## config.mk

```make
export PLATFORM = ihp-sg13g2
export DESIGN_NAME = alu_issue_stage
export DESIGN_NICKNAME = d
export VERILOG_FILES = /design/src/rtl/alu_issue_stage.sv
export SDC_FILE = /design/constraint.sdc
export NUM_CORES = 1
export LEC_CHECK = 0
export BUFFER_PORTS_ARGS = -buffer_cell sg13g2_buf_2
export CAP_MARGIN = 30
export CORE_ASPECT_RATIO = 2
export CORE_MARGIN = 17
export CORE_UTILIZATION = 25
export DETAILED_ROUTE_END_ITERATION = 8
export HOLD_SLACK_MARGIN = 0.06
export SLEW_MARGIN = 40
export SYNTH_ARGS = -nofsm -noshare
export SYNTH_HDL_FRONTEND = slang
export SYNTH_SLANG_ARGS = --single-unit
```

## constraint.sdc

```tcl
create_clock -name clk -period 1.15 [get_ports clk]
set_clock_uncertainty 0.1 [all_clocks]
set_input_delay 0 -clock clk [delete_from_list [all_inputs] [get_ports clk]]
set_output_delay 0 -clock clk [all_outputs]
set_load 0.01 [all_outputs]
```

## src/rtl/alu_issue_stage.sv

```systemverilog
// Purpose : registered RV32I issue stage; decodes one instruction into ALU controls/operands.
// Latency : 1 cycle; an instruction accepted at edge N is presented after edge N.
// Backpressure: in_ready = ~out_valid | out_ready; outputs hold while out_valid & ~out_ready.
//
// Ports: clk/rst_n (async active-low); in_valid/in_ready + instr/pc/rs1_data/rs2_data upstream;
//        flush kills held and incoming; out_valid/out_ready + opA/opB/S/M/Cin/rd/rd_we/out_pc/illegal.
// Optional: `define ISSUE_FWD_EN adds fwd_valid/fwd_rd/fwd_data bypass onto rs1/rs2.
module alu_issue_stage #(
  parameter int                XLEN         = 32,
  parameter logic [XLEN-1:0]   RESET_PC_TAG = '0
) (
  input  logic            clk,
  input  logic            rst_n,
  input  logic            in_valid,
  output logic            in_ready,
  input  logic [31:0]     instr,
  input  logic [XLEN-1:0] pc,
  input  logic [XLEN-1:0] rs1_data,
  input  logic [XLEN-1:0] rs2_data,
`ifdef ISSUE_FWD_EN
  input  logic            fwd_valid,
  input  logic [4:0]      fwd_rd,
  input  logic [XLEN-1:0] fwd_data,
`endif
  input  logic            flush,
  output logic            out_valid,
  input  logic            out_ready,
  output logic [XLEN-1:0] opA,
  output logic [XLEN-1:0] opB,
  output logic [3:0]      S,
  output logic            M,
  output logic            Cin,
  output logic [4:0]      rd,
  output logic            rd_we,
  output logic [XLEN-1:0] out_pc,
  output logic            illegal
);

  localparam logic [6:0] OPC_R     = 7'b0110011;
  localparam logic [6:0] OPC_I     = 7'b0010011;
  localparam logic [6:0] OPC_LUI   = 7'b0110111;
  localparam logic [6:0] OPC_AUIPC = 7'b0010111;

  typedef struct packed {
    logic [XLEN-1:0] opa;
    logic [XLEN-1:0] opb;
    logic [3:0]      s;
    logic            m;
    logic            cin;
    logic [4:0]      rd;
    logic            rd_we;
    logic            illegal;
  } issue_t;

  // funct3 -> {supported, S, M} shared by the R-type and I-type forms (ADD/AND/OR/XOR).
  function automatic logic [5:0] alu_sel(input logic [2:0] f3);
    case (f3)
      3'b000:  alu_sel = {1'b1, 4'b1001, 1'b1};
      3'b111:  alu_sel = {1'b1, 4'b1000, 1'b0};
      3'b110:  alu_sel = {1'b1, 4'b1110, 1'b0};
      3'b100:  alu_sel = {1'b1, 4'b0110, 1'b0};
      default: alu_sel = 6'b0;
    endcase
  endfunction

  issue_t          dec;
  issue_t          q;
  logic [XLEN-1:0] pc_q;
  logic [XLEN-1:0] src1, src2;
  logic [XLEN-1:0] imm_i, imm_u;
  logic [5:0]      sel;
  logic            bad;
  logic [6:0]      opc, f7;
  logic [2:0]      f3;

  assign opc   = instr[6:0];
  assign f3    = instr[14:12];
  assign f7    = instr[31:25];
  assign imm_i = {{(XLEN-12){instr[31]}}, instr[31:20]};
  assign imm_u = {instr[31:12], 12'b0};
  assign sel   = alu_sel(f3);

  always_comb begin
    src1 = rs1_data;
    src2 = rs2_data;
`ifdef ISSUE_FWD_EN
    if (fwd_valid && fwd_rd != 5'd0 && fwd_rd == instr[19:15]) src1 = fwd_data;
    if (fwd_valid && fwd_rd != 5'd0 && fwd_rd == instr[24:20]) src2 = fwd_data;
`endif
  end

  always_comb begin
    dec    = '0;
    dec.rd = instr[11:7];
    bad    = 1'b0;
    case (opc)
      OPC_R: begin
        dec.opa = src1;
        dec.opb = src2;
        if (f7 == 7'b0000000 && sel[5]) begin
          dec.s = sel[4:1];
          dec.m = sel[0];
        end else if (f7 == 7'b0100000 && f3 == 3'b000) begin
          // SUB as A + ~B + 1; inversion happens after any forwarding.
          dec.opb = ~src2;
          dec.s   = 4'b1001;
          dec.m   = 1'b1;
          dec.cin = 1'b1;
        end else begin
          bad = 1'b1;
        end
      end
      OPC_I: begin
        dec.opa = src1;
        dec.opb = imm_i;
        dec.s   = sel[4:1];
        dec.m   = sel[0];
        bad     = ~sel[5];
      end
      OPC_LUI: begin
        dec.opb = imm_u;
        dec.s   = 4'b1010;
      end
      OPC_AUIPC: begin
        dec.opa = pc;
        dec.opb = imm_u;
        dec.s   = 4'b1001;
        dec.m   = 1'b1;
      end
      default: bad = 1'b1;
    endcase
    // Unsupported instructions still issue, but as a zeroed bubble flagged for trapping.
    if (bad) begin
      dec         = '0;
      dec.rd      = instr[11:7];
      dec.illegal = 1'b1;
    end else begin
      dec.rd_we = (instr[11:7] != 5'd0);
    end
  end

  assign in_ready = ~out_valid | out_ready;

  always_ff @(posedge clk or negedge rst_n) begin
    if (!rst_n) begin
      out_valid <= 1'b0;
      q         <= '0;
      pc_q      <= RESET_PC_TAG;
    end else if (flush) begin
      out_valid <= 1'b0;
      q.rd_we   <= 1'b0;
      q.illegal <= 1'b0;
    end else if (in_valid && in_ready) begin
      out_valid <= 1'b1;
      q         <= dec;
      pc_q      <= pc;
    end else if (out_ready) begin
      out_valid <= 1'b0;
    end
  end

  assign opA     = q.opa;
  assign opB     = q.opb;
  assign S       = q.s;
  assign M       = q.m;
  assign Cin     = q.cin;
  assign rd      = q.rd;
  assign rd_we   = q.rd_we;
  assign illegal = q.illegal;
  assign out_pc  = pc_q;

endmodule

```

# ---- After elaboration in Yosys (flattened, before gate mapping)
# Cells that the tools add are included.
dict set report classes {
  bitwise_logic 5
  muxes 20
  eq_ne 8
  n_reduce_logical 11
}
# op count
set op_table {}
lappend op_table {{36-bit one-hot mux with 4 select lines} 1}
lappend op_table {{75-bit 2-to-1 mux} 1}
lappend op_table {{32-bit one-hot mux with 2 select lines} 1}
lappend op_table {{38-bit 2-to-1 mux} 1}
lappend op_table {{32-bit 2-to-1 mux} 1}
lappend op_table {{32-bit NOT} 1}
lappend op_table {{6-bit one-hot mux with 4 select lines} 1}
lappend op_table {{7-bit by 6-bit == test with 1-bit output (second input constant)} 3}
lappend op_table {{7-bit by 5-bit == test with 1-bit output (second input constant)} 2}
lappend op_table {{3-bit == test (second input constant)} 3}
lappend op_table {{1-bit 2-to-1 mux} 9}
lappend op_table {{7-bit logical NOT} 1}
lappend op_table {{1-bit one-hot mux with 3 select lines} 2}
lappend op_table {{5-bit 2-to-1 mux} 1}
lappend op_table {{5-bit nonzero test} 1}
lappend op_table {{2-bit 2-to-1 mux} 2}
lappend op_table {{2-bit OR reduction} 2}
lappend op_table {{1-bit logical AND} 3}
lappend op_table {{3-bit logical NOT} 1}
lappend op_table {{1-bit NOT} 3}
lappend op_table {{3-bit nonzero test} 1}
lappend op_table {{2-bit AND reduction} 1}
lappend op_table {{2-bit nonzero test} 1}
lappend op_table {{1-bit bitwise OR} 1}
dict set report word_totals {
  input_bits 133
  elab_cells 54
  reg_bits 110
  output_inout_bits 111
}

# ---- Longest topological paths before layout
# Gate-level depths: netlist (run 1).
dict set report depth {
  ltp_word 8
  mapped_depth 8
  ltp_nobuf 5
}

# ---- Worst setup path after synthesis (run 1)
# OpenSTA, ideal clock, no wires.
dict set report synth_timing {
  path_type {register to register}
  startpoint {reg out_valid}
  endpoint {reg pc_q[12], in the netlist out_pc[12]}
  path_buffers 3
  path_stages_with_launch 7
  path_slack_ps 8
  required_ps 928
  t_arrival_ps 920
  synth_period_minus_slack_ps 1142
  setup_time_ps 122
  cell_sequence {dfrbpq_1 -> nand2b_1 -> nand3b_1 -> buf_2 -> buf_2 -> buf_2 -> mux2_1}
}
dict set report synth_via {
  elab_chain_cells 4
}
# element line
set synth_lines {}
lappend synth_lines {{start: declaration} 26} ;# output logic out_valid,
lappend synth_lines {{start signal: assignment} 146} ;# out_valid <= 1'b0;
lappend synth_lines {{start signal: assignment} 150} ;# out_valid <= 1'b0;
lappend synth_lines {{start signal: assignment} 154} ;# out_valid <= 1'b1;
lappend synth_lines {{1-bit NOT} 142} ;# assign in_ready = ~out_valid | out_ready;
lappend synth_lines {{1-bit bitwise OR} 142}
lappend synth_lines {{via in_ready} 15} ;# output logic in_ready,
lappend synth_lines {{1-bit logical AND} 153} ;# end else if (in_valid && in_ready) begin
lappend synth_lines {{2-bit AND reduction (no source line)} -}
lappend synth_lines {{end signal: assignment} 156} ;# pc_q <= pc;
lappend synth_lines {{end: declaration} 68} ;# logic [XLEN-1:0] pc_q;
# The timed path passes the listed nets, and every way through them passes these cells.
# A chain may end at the register's enable or synchronous reset.

# ---- Worst setup path in the final report (run 1)
dict set report layout_timing {
  startpoint {reg out_valid}
  endpoint {reg q, in the netlist opA[10]}
}
dict set report layout_via {
  elab_chain_cells 4
}
# element line
set layout_lines {}
lappend layout_lines {{1-bit NOT} 142}
lappend layout_lines {{1-bit bitwise OR} 142}
lappend layout_lines {{1-bit logical AND} 153}
lappend layout_lines {{2-bit AND reduction (no source line)} -}
lappend layout_lines {{end: declaration} 67} ;# issue_t q;
# Every way passes these cells.

==> results.py, run 1 <==
metrics = {
    "status": {
        "status": "finished with violations",
        "violations": "hold timing, fanout limit, setup timing",
    },
    "logic_synthesis": {
        "synth-seq-cells": 109,
        "syn_area_per_cell_um2": 19.7,
        "yosysUniqueCellTypes": 29,
        "syn-num-nets": 619,
        "ys.flop_type": "dfrbpq_1",
        "syn-cell-area_um2": 9600,
        "netlist_instances": 486,
        "ys_seq_area_share_pct": 55.6,
        "yosysWarnings": 1,
    },
    "routing": {
        "drcViolationCount": 0,
        "wl_per_cell_um": 32.4,
        "vias": 5479,
        "dr.pass1.iters": 4,
        "routed_wl_um": 30900,
        "ant_nets": 0,
        "vias_per_cell": 5.73,
        "drtIter0Drc": 273,
    },
    "pwr": {
        "power.density_nw_per_um2": 624,
        "p_leak_nw": 1530,
        "max-vdd-ir-drop_v": 0.00695,
    },
    "flow_run": {
        "max-cap-violations": 0,
    },
    "critical_path": {
        "critPathRequiredTime_ns": 1.21,
        "critPathBufInv": 3,
        "crit_top_cell": "o21ai_1",
        "worstSetupEndpointType": "flop",
        "worstPathArrival_ns": 1.24,
        "critical_path_class": "reg2reg",
        "start_kind": "flop",
        "cpMaxStageDelayCell": "dfrbpq_1",
        "worstPathCellList": "nand2b_1, nand3b_1, buf_4, nor2_2, o21ai_1, buf_8, buf_1, o21ai_1",
        "cpLargestDelayFamily": "buffers and inverters",
        "path_max_fanout": 8,
        "slowest_delay_ns": 0.18,
    },
    "placement": {
        "hpwl_um": 23000,
        "dp_cells": 798,
        "portBuffers": 243,
        "dpl_cell_area_um2": 12500,
        "gp_congestion": 0.541,
    },
    "layout": {
        "final_cell_mix": "261 x buf_2, 131 x dlygate4sd3_1, 109 x dfrbpq_1, 56 x nand2_1, 56 x o21ai_1",
        "fillers": 2161,
        "area_delta_synth_final_pct": 66.0,
        "final_core_util_pct": 42.4,
        "layout.area.seq_um2": 5340,
        "multi_input_area_um2": 3650,
        "fin_area_um2": 15900,
        "finalNetCount": 1088,
        "n_antenna_cell": 0,
        "finalNonFillerCells": 956,
        "final_common_cell": "buf_2",
        "drive_gt1_share_pct": 35.8,
    },
    "timing": {
        "tightestPinTransition_ns": 0.217,
        "fin_tns_setup_ns": -0.0935,
        "setup_viol": 11,
        "max-slew-margin-rel_pct": 91.3,
        "fin_crit_sh_pct": 103,
        "drv_fanout": 1,
        "drv_slew": 0,
        "hold_viol": 2,
        "rsz0062_at_grt": "true",
        "fin_ws_ns": -0.0296,
        "fmax_mhz": 848,
        "finalHoldWorstSlack_ns": -0.0331,
        "min_period_ns": 1.18,
    },
    "cts": {
        "cts-root-buf": "buf_8",
        "hold_buffers": 131,
        "cts_tree": "done",
        "numCtsBuffers": 17,
        "clock_sinks": 109,
        "cts_htree_levels": 4,
        "clk_path_buf_depth": 2,
        "clkLatencyLatePin_ns": 0.30,
        "clk_pin_slew_ns": 0.03,
    },
    "die": {
        "dieHeight_um": 311,
        "die_w_um": 173,
        "io_pins": 244,
        "initial_utilization_pct": 25.5,
        "taps": 0,
        "core_area_um2": 37600,
        "fp-row-count": 72,
        "die-area_um2": 53700,
    },
    "global_route": {
        "grt_max_degree": 17,
        "grt_pass1_wl_um": 44700,
        "grt_pass1_vias": 5795,
        "grtUsageTotal_pct": 7.56,
        "antenna_found_initial": 0,
        "globalRoute.totalOverflow": 0,
    },
    "min_path": {
        "min_path_type": "in2reg",
    },
}
## worst register-to-register path, stage by stage (launching register included)
cell and delay [ns]:
dfrbpq_1 0.18, nand2b_1 0.06, nand3b_1 0.09, buf_4 0.10, nor2_2 0.06, o21ai_1 0.11, buf_8 0.13, buf_1 0.09
o21ai_1 0.12
## flip-flops by register name, summed over array words and instances (netlist names)
register   cells
Cin            1
S              4
illegal        1
opA           32
opB           32
out_pc        32
out_valid      1
rd             5
rd_we          1
## final timing paths
| path | from | end | slack (ns) | cells past startpoint |
|---|---|---|---|---|
| max in group asynchronous | rst_n | opA[2] | 0.30 | 4 |
| min | instr[2] | S[3] | -0.03 | 5 |
| max | out_valid | opA[10] | -0.03 | 8 |
| max reg2reg | out_valid | opA[10] | -0.03 | 8 |
| min reg2reg | opB[30] | opB[30] | 0.18 | 2 |
| min in group asynchronous | rst_n | out_pc[27] | 0.27 | 2 |
## repair_timing
action	CTS	global route
cloned	0	0
endpoints found under the setup margin	99	90
endpoints found under the hold margin	122	5
setup buffers	5	4
gates resized for setup	41	26
pin swaps	3	34
## metal layers
metal	track usage, %	routed length (um)	part of all wire [%]	up-vias
Metal4	0.0323	656	2.1	0
Metal5	0	0	0	-
Metal2	20.4	17400	56	2609
Metal3	10.7	12900	42	121
Metal1	-	-	-	2749
## final cells by class
cell class              instances  share of cell area (%)
clock buffers                  17                    4.70
inverters                       9                   0.307
multi-input cells             325                    22.9
repair buffers                493                    38.5
flip-flops and latches        109                    33.5
clock inverters                 3                   0.102
## Yosys cell counts, types with 4 or more instances
| master | count | area (um^2) |
|---|---|---|
| a21o_1 | 16 | 203 |
| a21oi_1 | 18 | 163 |
| a221oi_1 | 20 | 290 |
| a22oi_1 | 35 | 380 |
| and2_1 | 14 | 127 |
| buf_1 | 12 | 87.1 |
| buf_2 | 11 | 99.8 |
| buf_4 | 8 | 116 |
| buf_8 | 12 | 283 |
| dfrbpq_1 | 109 | 5340 |
| inv_1 | 9 | 49.0 |
| mux2_1 | 37 | 671 |
| nand2_1 | 56 | 406 |
| nand2b_1 | 4 | 36.3 |
| nand3b_1 | 4 | 50.8 |
| nor2_1 | 18 | 131 |
| o21ai_1 | 56 | 508 |
| xnor2_1 | 20 | 290 |
| xor2_1 | 12 | 174 |
## through the flow
stage                     power [mW]  setup slack (ns)
after global placement          6.40            -0.215
after CTS                       10.0           -0.0354
after global routing            10.3           -0.0924
final                           9.95           -0.0296
after detailed placement        6.42            -0.234
after floorplan                 5.84           0.00767
## power by group
group          internal [mW]  switching [mW]
clock                   2.09            1.13
sequential              5.40          0.0807
combinational          0.761           0.480
total                   8.25            1.69
## cells by family after synthesis
logic type | count (synthesis) | share of synthesized area, %
xor+xnor | 32 | 4.84
simple gates | 111 | 9.81
flops | 109 | 55.6
compound gates | 145 | 16.1
mux | 37 | 7.00
buf+inv | 52 | 6.62
Note: power is estimated with default switching activity, not from simulation.
==> inputs of run 2 (changes only) <==
Settings changed: CORE_UTILIZATION 25 to 40, PLACE_DENSITY set to 0.68.
==> results.py, run 2 (synthesized netlist as in run 1, its figures left out) <==
metrics = {
    "layout": {
        "fillers": 1012,
        "drive_gt1_share_pct": 34.0,
        "final_core_util_pct": 67.5,
        "n_antenna_cell": 0,
        "area_delta_synth_final_pct": 65.1,
        "final_common_cell": "buf_2",
        "final_cell_mix": "259 x buf_2, 137 x dlygate4sd3_1, 109 x dfrbpq_1, 65 x buf_1",
        "finalNetCount": 1102,
    },
    "timing": {
        "max-slew-margin-rel_pct": 89.3,
        "rsz0062_at_grt": "true",
        "fin_crit_sh_pct": 106,
        "tightestPinTransition_ns": 0.269,
        "min_period_ns": 1.22,
        "fin_tns_setup_ns": -1.54,
        "drv_slew": 0,
        "hold_viol": 0,
        "fin_ws_ns": -0.0736,
        "setup_viol": 52,
        "drv_fanout": 1,
        "fmax_mhz": 817,
    },
    "critical_path": {
        "worst-r2r-setup-slack_ns": -0.07,
        "reg2reg_to": "opB[1]",
        "r2r_cells": 8,
        "start_kind": "flop",
        "critPathRequiredTime_ns": 1.23,
        "crit_top_cell": "buf_2",
        "slowest_delay_ns": 0.17,
        "critical_path_class": "reg2reg",
        "cpMaxStageDelayCell": "dfrbpq_1",
        "worstPathArrival_ns": 1.30,
        "worstPathCellList": "nand2b_1, nand3b_1, buf_2, buf_1, nor2b_1, and2_2, buf_2, a21o_1",
        "worstSetupEndpointType": "flop",
        "r2r-start": "out_valid",
        "path_max_fanout": 4,
    },
    "routing": {
        "drcViolationCount": 0,
        "ant_nets": 0,
        "routed_wl_um": 31100,
        "wl_per_cell_um": 32.0,
        "vias": 5952,
        "drtIter0Drc": 448,
        "dr.pass1.iters": 4,
        "vias_per_cell": 6.14,
    },
    "status": {
        "violations": "fanout limit, setup timing",
        "status": "finished with violations",
    },
    "global_route": {
        "grt_max_degree": 17,
        "globalRoute.totalOverflow": 0,
        "antenna_found_initial": 0,
        "use_metal2_pct": 29.8,
        "grt_pass1_vias": 5989,
        "grt_pass1_wl_um": 46000,
        "use_metal4_pct": 1.54,
        "top_usage_layer": "Metal2",
        "grtUsageTotal_pct": 11.5,
        "gr-usage-metal3_pct": 15.8,
    },
    "min_path": {
        "hp-start": "instr[5]",
        "hold_depth": 5,
        "hold_path_end": "S[0]",
        "min_path_type": "in2reg",
    },
    "pwr": {
        "p_total_mw": 9.88,
        "p_leak_nw": 652,
        "max-vdd-ir-drop_v": 0.00979,
        "power.density_nw_per_um2": 623,
    },
    "cts": {
        "clock_sinks": 109,
        "clkLatencyLatePin_ns": 0.30,
        "clk_path_buf_depth": 2,
        "numCtsBuffers": 17,
        "cts-root-buf": "buf_8",
        "cts_htree_levels": 4,
        "cts_tree": "done",
        "clk_pin_slew_ns": 0.03,
    },
    "die": {
        "fp-row-count": 57,
        "core_area_um2": 23500,
        "die_w_um": 144,
        "initial_utilization_pct": 40.9,
        "dieHeight_um": 253,
        "taps": 0,
        "die-area_um2": 36300,
        "io_pins": 244,
    },
    "placement": {
        "gp_congestion": 0.624,
        "portBuffers": 243,
        "hpwl_um": 22300,
    },
    "flow_run": {
        "max-cap-violations": 0,
    },
}
-- run 2: where the power goes --
part,total (mW),switching [mW],internal [mW]
registers,5.49,0.0910,5.40
logic,1.22,0.484,0.739
clock network,3.16,1.07,2.09
-- run 2: layout make-up --
class	instances	area [um^2]	area share (%)
clock inverters	3	16.3	0.103
flip-flops and latches	109	5340	33.7
inverters	9	49.0	0.309
repair buffers	507	6050	38.2
clock buffers	17	749	4.73
multi-input cells	325	3640	23.0
-- run 2: repair_timing --
action	CTS	global route
endpoints found under the setup margin	71	99
pin swaps	37	11
hold buffers	137	1
gates resized for setup	17	21
hold endpoints to repair	117	1
setup buffers	2	7
-- run 2: worst max-delay path by stage --
stage	depth (start not counted)	from	slack (ns)	endpoint
6_report	8	out_valid	-0.07	opB[1]
5_1_grt	8	out_valid	-0.17	opA[31]
4_1_cts	8	out_valid	-0.05	opA[26]
3_5_place_dp	9	instr[25]	-0.18	opA[26]
2_1_floorplan	6	out_valid	0.008	out_pc[12]
3_3_place_gp	8	instr[25]	-0.15	opB[14]
-- run 2: through the flow --
stage                     worst slack [ns]  hold slack (ns)  cells  cell area, um^2
after global routing                -0.174           0.0533    970            15800
after global placement              -0.149           0.0355    804            12500
final                              -0.0736           0.0412    970            15800
after CTS                          -0.0539           -0.128    964            15700
after floorplan                    0.00767          -0.0473    486             9600
after detailed placement            -0.175           0.0429    805            12500
-- run 2: worst max-delay path, delay by kind of cell (launching register included) --
family,cells,cell delay [ns]
buffers and inverters,3,0.33
and+or+nand+nor,4,0.39
DFF,1,0.17
AOI/OAI and AO/OA,1,0.11
-- run 2: layer usage --
| layer | share of wire (%) | wire [um] |
|---|---|---|
| Metal4 | 7.1 | 2190 |
| Metal3 | 40 | 12300 |
| Metal2 | 53 | 16600 |
| Metal5 | 0 | 0 |
